[src/rtl/ex_mem_skid.sv]
// ex_mem_skid
// -----------------------------------------------------------------------------
// EX->MEM pipeline stage built as a two-entry skid buffer with a valid/ready
// handshake on both sides. The head entry drives the MEM-side outputs; the
// skid entry only catches the one instruction EX may launch in the cycle
// where MEM stalls. Because ex_ready is a flop derived from the next
// occupancy, there is no combinational path from mem_ready back to EX.
//
// Ports
//   clk, rst            clock, synchronous active-high reset
//   flush               drop every held entry and any transfer this cycle
//   ex_valid/ex_ready   EX-side handshake (ex_ready is registered)
//   ex_wd/ex_wreg/ex_wdata                   write-back triple from EX
//   ex_memop/ex_maddr/ex_sdata               memory-op descriptor from EX
//   mem_valid/mem_ready MEM-side handshake on the head entry
//   mem_*               head entry fields, forced to 0 when mem_valid=0
//   fwd_hit_valid/fwd_wd/fwd_wdata  bypass for the EX forwarding network
//   occupancy           number of held entries, 0..2
// -----------------------------------------------------------------------------
module ex_mem_skid #(
   parameter int REG_ADDR_W = 5,
   parameter int DATA_W     = 32
) (
   input  logic                  clk,
   input  logic                  rst,
   input  logic                  flush,

   input  logic                  ex_valid,
   output logic                  ex_ready,
   input  logic [REG_ADDR_W-1:0] ex_wd,
   input  logic                  ex_wreg,
   input  logic [DATA_W-1:0]     ex_wdata,
   input  logic [1:0]            ex_memop,
   input  logic [DATA_W-1:0]     ex_maddr,
   input  logic [DATA_W-1:0]     ex_sdata,

   output logic                  mem_valid,
   input  logic                  mem_ready,
   output logic [REG_ADDR_W-1:0] mem_wd,
   output logic                  mem_wreg,
   output logic [DATA_W-1:0]     mem_wdata,
   output logic [1:0]            mem_memop,
   output logic [DATA_W-1:0]     mem_maddr,
   output logic [DATA_W-1:0]     mem_sdata,

   output logic                  fwd_hit_valid,
   output logic [REG_ADDR_W-1:0] fwd_wd,
   output logic [DATA_W-1:0]     fwd_wdata,

   output logic [1:0]            occupancy
);

   localparam int ENTRY_W = REG_ADDR_W + 1 + DATA_W + 2 + DATA_W + DATA_W;

   localparam logic [1:0] MEMOP_NONE     = 2'd0;
   localparam logic [1:0] MEMOP_LOAD     = 2'd1;
   localparam logic [1:0] MEMOP_RESERVED = 2'd3;

   typedef enum logic [1:0] {
      OCC_EMPTY = 2'd0,
      OCC_ONE   = 2'd1,
      OCC_FULL  = 2'd2
   } occ_t;

   occ_t               state_q, state_d;
   logic               ex_ready_q, ex_ready_d;
   logic [ENTRY_W-1:0] head_q, head_d;
   logic [ENTRY_W-1:0] skid_q, skid_d;

   logic [1:0]         in_memop;
   logic [ENTRY_W-1:0] in_entry;
   logic               accept;
   logic               pop;
   logic               head_valid;

   logic [REG_ADDR_W-1:0] h_wd;
   logic                  h_wreg;
   logic [DATA_W-1:0]     h_wdata;
   logic [1:0]            h_memop;
   logic [DATA_W-1:0]     h_maddr;
   logic [DATA_W-1:0]     h_sdata;

   // Reserved encoding is normalised on entry so MEM never sees it.
   assign in_memop = (ex_memop == MEMOP_RESERVED) ? MEMOP_NONE : ex_memop;
   assign in_entry = {ex_wd, ex_wreg, ex_wdata, in_memop, ex_maddr, ex_sdata};

   assign head_valid = (state_q != OCC_EMPTY);
   assign accept     = ex_valid && ex_ready_q && !flush;
   assign pop        = head_valid && mem_ready && !flush;

   // Next-state / storage steering
   always_comb begin
      state_d = state_q;
      head_d  = head_q;
      skid_d  = skid_q;

      case (state_q)
         OCC_EMPTY: begin
            if (accept) begin
               head_d  = in_entry;
               state_d = OCC_ONE;
            end
         end
         OCC_ONE: begin
            if (accept && pop) begin
               head_d = in_entry;           // old head leaves, new one takes its place
            end else if (accept) begin
               skid_d  = in_entry;
               state_d = OCC_FULL;
            end else if (pop) begin
               state_d = OCC_EMPTY;
            end
         end
         OCC_FULL: begin
            // ex_ready_q is low here, so accept cannot be set.
            if (pop) begin
               head_d  = skid_q;
               skid_d  = '0;
               state_d = OCC_ONE;
            end
         end
         default: begin
            state_d = OCC_EMPTY;
         end
      endcase

      if (flush) begin
         state_d = OCC_EMPTY;
         head_d  = '0;
         skid_d  = '0;
      end

      // Registered ready: derived from where occupancy lands after this edge.
      ex_ready_d = (state_d != OCC_FULL);
   end

   always_ff @(posedge clk) begin
      if (rst) begin
         state_q    <= OCC_EMPTY;
         ex_ready_q <= 1'b1;
         head_q     <= '0;
         skid_q     <= '0;
      end else begin
         state_q    <= state_d;
         ex_ready_q <= ex_ready_d;
         head_q     <= head_d;
         skid_q     <= skid_d;
      end
   end

   assign {h_wd, h_wreg, h_wdata, h_memop, h_maddr, h_sdata} = head_q;

   // Bubble gating: outputs are clean zeros whenever no entry is presented.
   always_comb begin
      mem_valid = head_valid;
      mem_wd    = '0;
      mem_wreg  = 1'b0;
      mem_wdata = '0;
      mem_memop = MEMOP_NONE;
      mem_maddr = '0;
      mem_sdata = '0;
      if (head_valid) begin
         mem_wd    = h_wd;
         mem_wreg  = h_wreg;
         mem_wdata = h_wdata;
         mem_memop = h_memop;
         mem_maddr = h_maddr;
         mem_sdata = h_sdata;
      end
   end

   // Loads are not forwardable (value unknown until MEM), and r0 is never a
   // real destination. The skid entry is deliberately excluded: EX is held
   // off while FULL, so no younger instruction can depend on it.
   always_comb begin
      fwd_hit_valid = head_valid && h_wreg && (h_wd != '0) && (h_memop != MEMOP_LOAD);
      fwd_wd        = '0;
      fwd_wdata     = '0;
      if (fwd_hit_valid) begin
         fwd_wd    = h_wd;
         fwd_wdata = h_wdata;
      end
   end

   assign ex_ready  = ex_ready_q;
   assign occupancy = state_q;

endmodule
[config.mk]
export PLATFORM = asap7
export DESIGN_NAME = ex_mem_skid
export DESIGN_NICKNAME = d
export VERILOG_FILES = /design/src/rtl/ex_mem_skid.sv
export SDC_FILE = /design/constraint.sdc
export NUM_CORES = 1
export LEC_CHECK = 0
export ABC_AREA = 0
export BUFFER_PORTS_ARGS = -buffer_cell BUFx3_ASAP7_75t_R
export CORE_ASPECT_RATIO = 1.25
export CORE_MARGIN = 2.5
export CORE_UTILIZATION = 55
export CORNER = BC
export CTS_BUF_LIST = BUFx8_ASAP7_75t_R
export CTS_CLUSTER_SIZE = 30
export DETAILED_ROUTE_END_ITERATION = 8
export GPL_ROUTABILITY_DRIVEN = 1
export PLACE_DENSITY = 0.81
export SYNTH_ARGS = -nofsm -noshare
export SYNTH_HDL_FRONTEND = slang
export SYNTH_SLANG_ARGS = --single-unit
[constraint.sdc]
# times in ps, capacitances in fF
create_clock -name clk -period 340 [get_ports clk]
set_input_delay 34 -clock clk [delete_from_list [all_inputs] [get_ports clk]]
set_output_delay 34 -clock clk [all_outputs]
set_load 5 [all_outputs]
==> results.ini, run 1 <==
[drt]
ant_nets=0
drtIter0Drc=448
vias=14948
drtPass1Iterations=6
wl_per_cell_um=2.51
viasPerCell=7.88
routed_wl_um=4770
drc=0

[global_routing]
track_usage_pct=10.4
grt_pass1_wl_um=7290
grt-ovfl-total=0
grt_max_degree=210
grt_pass1_vias=13554

[clock_tree]
h-tree-depth=1
clk_path_buf_depth=3
cts.sinks=211
clockRootBuffer=BUFx8
cts-buffers-inserted=24
cts.clk_slew.worst_paths_ps=12
postCtsSetupRepairBufs=0
cts_resized=0
clk_latency_ps=62
cts_tree=built
cts_hold_buf=102

[timing]
finClkSkew_ps=4.40
slew_violations=0
rsz0062_at_grt=false
slew_headroom_pct=19.7
hold_violations=0
period_share_pct=94.9
fmax_mhz=3100
tns_ps=0
setup_viol=0
finalCriticalPeriod_ps=323
tightestPinTransition_ps=257

[placed_design]
place_congestion=0.564
hpwl_um=3010
port_buffers=254

[yosys]
yosysTopAreaCellShare_pct=34.9
synthCells=1508
async_flop_share_pct=0
synth_top_cell_by_area=DFFHQNx1
ys_types=21
synthTopCellsByArea=DFFHQNx1 (35%), OR5x1 (14%), BUFx2 (7.3%), NOR2x1 (7.1%), OA211x2 (6.9%)
synth.most_common_cell=INVx1
ys_seq_area_share_pct=34.9
postSynthAreaPerCell_um2=0.117
syn_nets=1617
synth_commonest_cells=INVx1 (214), DFFHQNx1 (211), OR5x1 (209)
yosys_warnings=1
ys.flop_type=DFFHQNx1
ys_ff_latch=211
syn_area_um2=176

[floorplanning]
chipHeight_um=25.0
die-area_um2=526
row_count=73
start_util_pct=56.1
fp.dieW_um=21.0
io_pins=255
coreArea_um2=314

[power_and_ir_drop]
power_mw=2.04
p_per_area_nw_per_um2=9900
p_sw_uw=512
power_frac_comb_pct=14.5
p_seq_share_pct=48.1
leakagePower_nw=128
sw_frac_of_total_pct=25.1
pwr-share-clk_pct=37.4
intPower_mw=1.52
vdd_ir_drop_max_v=0.00433

[worst_setup_path]
path_class=reg2out
required_ps=306
worstSetupEndpointType=primary output
crit_arrival_ps=289
crit_path_max_fanout=33
start_kind=register

[final_layout]
final_layout_size_suffix_gt1_share_pct=31.1
num_antenna_cells=0
fin_nets=1844
synthToLayoutAreaGrowth_pct=16.7

[flow_run]
maxCapViolations=0

[worst_hold_path]
hp-class=in2reg

[run_status]
outcome=finished clean

[cell usage in the layout (no fill, tap or decap)]
cell and count:
NOR2x1 142, BUFx8 31, AND3x2 1, OAI21x1 104
AO221x1 1, NOR2x2 2, OR3x1 107, AND2x4 1
OR2x2 2, OR4x2 1, NAND2x2 1, BUFx2 102
DFFHQNx2 1, AND2x2 2, OA211x2 104, AND4x1 3
AND4x2 2, BUFx3 274, INVx2 2, OA21x2 3
AND5x2 1, BUFx6f 11, DFFHQNx1 210, OR5x1 209
NAND2x1 105, AO21x1 104, OA31x2 1, INVx1 223
INVx3 2
[critical path, cell delays in order, from the launching register on]
cell	delay, ps
DFFHQNx2	66
AO221x1	50
AO21x1	23
BUFx3	41
NOR2x1	15
BUFx3	20
[sequential cells by signal, indices dropped and copies added (netlist names)]
name	count
occupancy	2
ex_ready	1
head_q	104
skid_q	104
[final timing paths]
path / end / startpoint / slack (ps) / depth (start not counted)
worst max-delay path: fwd_wdata[28] / occupancy[0]$_SDFF_PP0_ / 17 / 5
worst min-delay path: occupancy[1]$_SDFF_PP0_ / mem_ready / 4 / 4
worst max register to register: head_q[24]$_SDFFE_PP0P_ / occupancy[1]$_SDFF_PP0_ / 34 / 5
worst min register to register: skid_q[64]$_SDFFE_PP0P_ / skid_q[64]$_SDFFE_PP0P_ / 46 / 2
[logic make-up (layout without fill, tap and decap cells)]
logic type	count (synthesis)	in the layout	synth area share (%)
buffers and inverters	401	645	13.4
AO/OA/AOI/OAI	317	317	19.3
AND/OR/NAND/NOR	579	579	32.4
flip-flops	211	211	34.9
[metrics by stage]
step	cells	setup slack, ps	utilization [%]	instance area [um^2]	hold WS (ps)
2_1_floorplan	1508	124	-	176	43.0
3_3_place_gp	1753	69.9	61.2	192	44.8
3_5_place_dp	1753	51.3	61.2	192	45.3
4_1_cts	1898	15.1	65.5	206	3.34
5_1_grt	1898	6.26	65.5	206	4.28
6_report	1898	17.4	65.5	206	4.31
[power by group through the flow]
| stage | clock network, mW | registers [mW] | logic [mW] |
|---|---|---|---|
| after floorplan | 0 | 1.01 | 0.213 |
| after global placement | 0 | 1.01 | 0.261 |
| after detailed placement | 0 | 1.01 | 0.263 |
| after CTS | 0.761 | 0.980 | 0.293 |
| after global routing | 0.787 | 0.980 | 0.306 |
| final | 0.761 | 0.980 | 0.294 |
[metal layers]
metal | GRT usage, % | vias to the layer above | routed length, um
M4 | 4.06 | 170 | 689
M2 | 22.9 | 7767 | 1600
M7 | 0 | - | 0
M3 | 20.8 | 1245 | 2270
M1 | - | 5766 | -
M5 | 2.61 | 0 | 205
M6 | 0 | 0 | 0
[cell type report]
class / instances / area (um^2)
fill: 1623 / 108
sequential: 211 / 61.5
multi-input combinational: 896 / 91.4
clock inverter: 12 / 0.583
inverter: 215 / 9.43
tap: 146 / 4.26
timing repair buffer: 387 / 33.0
clock buffer: 31 / 5.42
No activity file was read; power rests on OpenSTA's default activity.
==> run 2, diff against run 1 <==
--- a/config.mk
+++ b/config.mk
@@ -7,6 +7,7 @@
 export LEC_CHECK = 0
 export ABC_AREA = 0
 export BUFFER_PORTS_ARGS = -buffer_cell BUFx3_ASAP7_75t_R
+export CAP_MARGIN = 10
 export CORE_ASPECT_RATIO = 1.25
 export CORE_MARGIN = 2.5
 export CORE_UTILIZATION = 55
==> constraint.sdc (replaced) <==
# times in ps, capacitances in fF
create_clock -name clk -period 340 [get_ports clk]
set_input_delay 34 -clock clk [delete_from_list [all_inputs] [get_ports clk]]
set_output_delay 34 -clock clk [all_outputs]
set_load 10 [all_outputs]
==> run 2 against run 1 <==
- total power rose by 0.62%
- the run now ends with max-slew violations unresolved
- largest power group unchanged
- core utilization rose by 0.33 points
- flip-flop and latch count did not move
- first-iteration DRC count fell by 6.3%
- worst hold slack improved by 0.16 ps
- die area did not move
- count of clock-buffer cells in the layout did not move
- wire length rose by 0.80%
- critical path type unchanged
- sequential share of layout area fell by 0.14 points
- clock skew fell by 0.63 ps
==> results.ini, run 2 (same netlist as run 1, synthesis figures left out) <==
[run_status]
outcome=finished with violations
violations=max-slew violations

[power_and_ir_drop]
leakagePower_nw=130  ; +1.6%
p_per_area_nw_per_um2=9910  ; +0.12%
power_mw=2.05  ; +0.62%
vdd_ir_drop_max_v=0.00480  ; +11%

[global_routing]
track_usage_pct=10.4  ; +0.068 points
grt_max_degree=212  ; +0.95%
grt-ovfl-total=0  ; unchanged
grt_pass1_vias=13403  ; -1.1%
grt_pass1_wl_um=7320  ; +0.41%

[drt]
vias=14829  ; -0.80%
routed_wl_um=4810  ; +0.80%
drc=0  ; unchanged
dr_wl_m4_um=684  ; -0.73%
drtIter0Drc=420  ; -6.3%
wl_m3_um=2300  ; +1.5%
drtPass1Iterations=4  ; -2
ant_nets=0  ; unchanged
wl_per_cell_um=2.53  ; +0.69%
wl_m2_um=1610  ; about the same
viasPerCell=7.80  ; -0.90%

[timing]
tightestPinTransition_ps=365  ; +108 ps
tns_ps=0  ; unchanged
slew_violations=79  ; +79
hold_violations=0  ; unchanged
setup_viol=0  ; unchanged
period_share_pct=93.8  ; -1.1 points
finClkSkew_ps=3.78  ; -0.626 ps
slew_headroom_pct=-14.0  ; -34 points
finalCriticalPeriod_ps=319  ; -3.70 ps
layout_setup_ws_ps=21.0  ; +3.70 ps
rsz0062_at_grt=false
fmax_mhz=3140  ; +1.2%

[worst_setup_path]
cp_cell_sequence=AO221x2 > AO21x1 > BUFx3 > NOR2x1 > BUFx3
worst_path_max_delay_cell=DFFHQNx3
start_kind=register
crit_path_max_fanout=33  ; unchanged
cpPeakStageDelay_ps=66  ; about the same
crit_arrival_ps=285  ; -4 ps
reg2reg_from=occupancy[1]$_SDFF_PP0_
path_class=reg2out
cp_common_cell=BUFx3
worstSetupEndpointType=primary output
cp-startpoint=occupancy[0]$_SDFF_PP0_
required_ps=306  ; about the same

[clock_tree]
clk_latency_ps=62  ; about the same
clk_path_buf_depth=3  ; unchanged
h-tree-depth=1  ; unchanged
cts-buffers-inserted=24  ; unchanged
cts.sinks=211  ; unchanged
clockRootBuffer=BUFx8
cts_tree=built
cts.clk_slew.worst_paths_ps=12  ; about the same

[floorplanning]
row_count=73  ; unchanged
chipHeight_um=25.0  ; unchanged
die-area_um2=526  ; unchanged
coreArea_um2=314  ; unchanged
io_pins=255  ; unchanged
fp.dieW_um=21.0  ; unchanged
start_util_pct=56.1  ; unchanged

[final_layout]
utilization_pct=65.8  ; +0.33 points
mostFrequentLayoutCells=BUFx3 (269), INVx1 (223), DFFHQNx1 (210), OR5x1 (209), NOR2x1 (142)
final_layout_size_suffix_gt1_share_pct=31.2  ; +0.14 points
seqCellArea_um2=61.6  ; about the same
fin_nets=1846  ; +0.11%
synthToLayoutAreaGrowth_pct=17.2
layout_commonest_cell=BUFx3
multi_input_area_um2=91.4  ; about the same
num_antenna_cells=0  ; unchanged
nFillCells=1679  ; +3.5%

[placed_design]
port_buffers=254  ; unchanged
place_congestion=0.554  ; -1.8%
place_ws_ps=67.5  ; +16.2 ps
hpwl_um=3040  ; +1.1%

[worst_hold_path]
hp-start=mem_ready
hp-class=in2reg

[flow_run]
maxCapViolations=0  ; unchanged

[run 2: changes by cell type in the layout (fill, tap and decap cells not counted), sizes merged]
cell / delta
BUF: +2
[run 2: routing by layer]
layer  vias to the layer above  GRT usage (%)  share of wire, %
M1                        5770              -                 -
M2                        7735           22.7                33
M3                        1160           21.0                48
M4                         164           4.29                14
M5                           0           2.78               4.5
M6                           0              0                 0
M7                           -              0                 0
[run 2: layout make-up]
type | count | area share, %
flip-flops and latches | 211 | 29.8
well taps | 146 | 2.06
repair buffers | 389 | 16.5
inverters | 215 | 4.57
clock buffers | 31 | 2.62
clock inverters | 12 | 0.275
multi-input cells | 896 | 44.2
[run 2: power by group]
group	leakage, nW	total [mW]	internal, mW	switching (mW)
clock network	4.96	0.762	0.418	0.344
registers	34.8	0.980	0.962	0.0178
logic	89.9	0.306	0.149	0.158
total	130	2.05	1.53	0.520
[run 2: worst max-delay path, delay by kind of cell (launching register included)]
| family | cells | cell delay, ps |
|---|---|---|
| AOI/OAI and AO/OA | 2 | 63 |
| buffers and inverters | 2 | 63 |
| DFF | 1 | 66 |
| and+or+nand+nor | 1 | 16 |
[run 2: repair_timing]
item                                    CTS  global route
hold endpoints to repair                101             1
endpoints found under the setup margin    0            33
setup buffers                             0             1
hold buffers                            101             1
gates resized for setup                   0             2
[run 2: path summary, 6_finish.rpt]
kind,depth (start not counted),end,slack [ps]
worst min register to register,2,skid_q[65]$_SDFFE_PP0P_,46
worst max-delay path,5,fwd_wdata[26],21
worst min-delay path,4,occupancy[1]$_SDFF_PP0_,4
worst max register to register,5,head_q[15]$_SDFFE_PP0P_,33
[run 2: through the flow]
step	cells	cell area, um^2	hold WS [ps]
3_5_place_dp	1753	193	44.4
2_1_floorplan	1508	176	43.0
3_3_place_gp	1753	193	44.1
6_report	1900	207	4.47
5_1_grt	1900	207	2.57
4_1_cts	1897	206	0.259
==> run 3, diff against run 2 <==
--- a/config.mk
+++ b/config.mk
@@ -7,16 +7,15 @@
 export LEC_CHECK = 0
 export ABC_AREA = 0
 export BUFFER_PORTS_ARGS = -buffer_cell BUFx3_ASAP7_75t_R
-export CAP_MARGIN = 10
 export CORE_ASPECT_RATIO = 1.25
 export CORE_MARGIN = 2.5
-export CORE_UTILIZATION = 55
+export CORE_UTILIZATION = 63
 export CORNER = BC
 export CTS_BUF_LIST = BUFx8_ASAP7_75t_R
 export CTS_CLUSTER_SIZE = 30
 export DETAILED_ROUTE_END_ITERATION = 8
 export GPL_ROUTABILITY_DRIVEN = 1
-export PLACE_DENSITY = 0.81
+export PLACE_DENSITY = 0.91
 export SYNTH_ARGS = -nofsm -noshare
 export SYNTH_HDL_FRONTEND = slang
 export SYNTH_SLANG_ARGS = --single-unit
==> run 3 against run 2 <==
- largest cell class unchanged
- global-route usage rose by 0.95 points
- non-clock buffer count decreased by 3
- largest power group unchanged
- the run still ends with max-slew violations unresolved
- flip-flop and latch count unchanged
- highest routed layer unchanged
==> results.ini, run 3 (same netlist as run 1, synthesis figures left out) <==
[run_status]
outcome=finished with violations
violations=max-slew violations

[floorplanning]
start_util_pct=64.4  ; +8.3 points
die-area_um2=473  ; -10%
coreArea_um2=274  ; -13%
io_pins=255  ; unchanged
row_count=68  ; -6.8%
chipHeight_um=23.7  ; -5.3%
fp.dieW_um=20.0  ; -5.0%

[final_layout]
num_antenna_cells=0  ; unchanged
utilization_pct=75.0  ; +9.2 points
fin_area_um2=205  ; -0.71%
nFillCells=1306  ; -22%
fin_cells=1885  ; -0.79%
fin_nets=1842  ; -0.22%
layout_commonest_cell=BUFx3
multi_input_area_um2=91.4  ; unchanged
mostFrequentLayoutCells=BUFx3 (271), INVx1 (225), DFFHQNx1 (210), OR5x1 (209), NOR2x1 (142)
seqCellArea_um2=61.6  ; unchanged
synthToLayoutAreaGrowth_pct=16.4
final_layout_size_suffix_gt1_share_pct=30.9  ; -0.31 points

[power_and_ir_drop]
sw_frac_of_total_pct=25.7  ; +0.35 points
intPower_mw=1.49  ; -2.8%
leakagePower_nw=128  ; -1.1%
p_seq_share_pct=49.0  ; +1.2 points
vdd_ir_drop_max_v=0.00350  ; -27%
power_mw=2.00  ; -2.3%
power_frac_comb_pct=15.0  ; about the same
p_sw_uw=515  ; -0.97%
pwr-share-clk_pct=36.0  ; -1.2 points
p_per_area_nw_per_um2=9750  ; -1.6%

[drt]
drtPass1Iterations=4  ; unchanged
viasPerCell=8.02  ; +2.8%
routed_wl_um=4730  ; -1.6%
dr_wl_m4_um=729  ; +6.6%
vias=15125  ; +2.0%
wl_m2_um=1540  ; -4.2%
ant_nets=0  ; unchanged
wl_per_cell_um=2.51  ; -0.86%
drc=0  ; unchanged
drtIter0Drc=603  ; +44%
wl_m3_um=2260  ; -1.7%

[timing]
slew_violations=117  ; +48%
slew_headroom_pct=-28.7  ; -15 points
period_share_pct=96.8  ; +3.0 points
layout_setup_ws_ps=10.7  ; -10.3 ps
finClkSkew_ps=3.55  ; -0.230 ps
setup_viol=0  ; unchanged
rsz0062_at_grt=false
fin_hold_ws_ps=4.54  ; +0.0754 ps
tns_ps=0  ; unchanged
hold_violations=0  ; unchanged
fmax_mhz=3040  ; -3.1%
finalCriticalPeriod_ps=329  ; +10.3 ps
tightestPinTransition_ps=412  ; +46.8 ps

[clock_tree]
cts-buffers-inserted=23  ; -4.2%
cts.sinks=211  ; unchanged
h-tree-depth=1  ; unchanged
clk_latency_ps=61  ; -2 ps
clockRootBuffer=BUFx8
clk_path_buf_depth=3  ; unchanged
cts.clk_slew.worst_paths_ps=13  ; about the same
cts_tree=built
postCtsSetupRepairBufs=0  ; unchanged

[placed_design]
port_buffers=254  ; unchanged
place_ws_ps=66.3  ; -1.17 ps
place_inst=1742  ; -0.63%
place_congestion=0.556  ; +0.47%
placed_cell_area_um2=192  ; -0.29%
hpwl_um=2940  ; -3.4%

[worst_setup_path]
crit_arrival_ps=295  ; +10 ps
ff2ff_path_depth=5  ; unchanged
path_class=reg2out
worstSetupEndpointType=primary output
crit_path_max_fanout=33  ; unchanged
required_ps=306  ; about the same
start_kind=register

[global_routing]
grt-ovfl-total=0  ; unchanged
track_usage_pct=11.4  ; +0.95 points
grt_max_degree=212  ; unchanged
grt_pass1_vias=13640  ; +1.8%
grt_pass1_wl_um=7290  ; -0.51%

[worst_hold_path]
hp-class=in2reg
hold_depth=4  ; unchanged

[flow_run]
maxCapViolations=0  ; unchanged

run 3: area by class of cell:
class | count | area share [%]
multi-input combinational | 896 | 44.5
sequential | 211 | 30.0
timing repair buffer | 386 | 16.2
inverter | 215 | 4.60
clock buffer | 28 | 2.39
tap | 136 | 1.93
clock inverter | 13 | 0.306
run 3: per-layer routing:
metal / track usage [%] / share of wire [%]
M2: 24.8 / 33
M3: 22.8 / 48
M4: 4.84 / 15
M5: 2.88 / 4.1
M6: 0 / 0
M7: 0 / 0
run 3: worst paths after layout:
| path | start | to | slack [ps] |
|---|---|---|---|
| setup reg to reg | occupancy[1]$_SDFF_PP0_ | head_q[56]$_SDFFE_PP0P_ | 55 |
| hold reg to reg | skid_q[65]$_SDFFE_PP0P_ | skid_q[65]$_SDFFE_PP0P_ | 47 |
| hold / removal | mem_ready | occupancy[1]$_SDFF_PP0_ | 5 |
| setup / recovery | occupancy[0]$_SDFF_PP0_ | fwd_wdata[26] | 11 |
run 3: repair_timing:
item,4_1_cts,5_1_grt
hold endpoints to repair,102,0
hold buffers,102,0
setup endpoints to repair,0,33
resized for setup,0,2
run 3: power groups by stage:
stage | clock network, mW | registers, mW | logic [mW]
after floorplan | 0 | 1.01 | 0.219
after global placement | 0 | 1.01 | 0.265
after detailed placement | 0 | 1.01 | 0.268
after CTS | 0.717 | 0.980 | 0.297
after global routing | 0.744 | 0.981 | 0.312
final | 0.720 | 0.980 | 0.300
run 3: worst max-delay path, cell delays in order (launching register included):
cell and delay (ps):
DFFHQNx3 73, AO221x2 48, AO21x1 20, BUFx3 38
NOR2x1 16, BUFx3 24
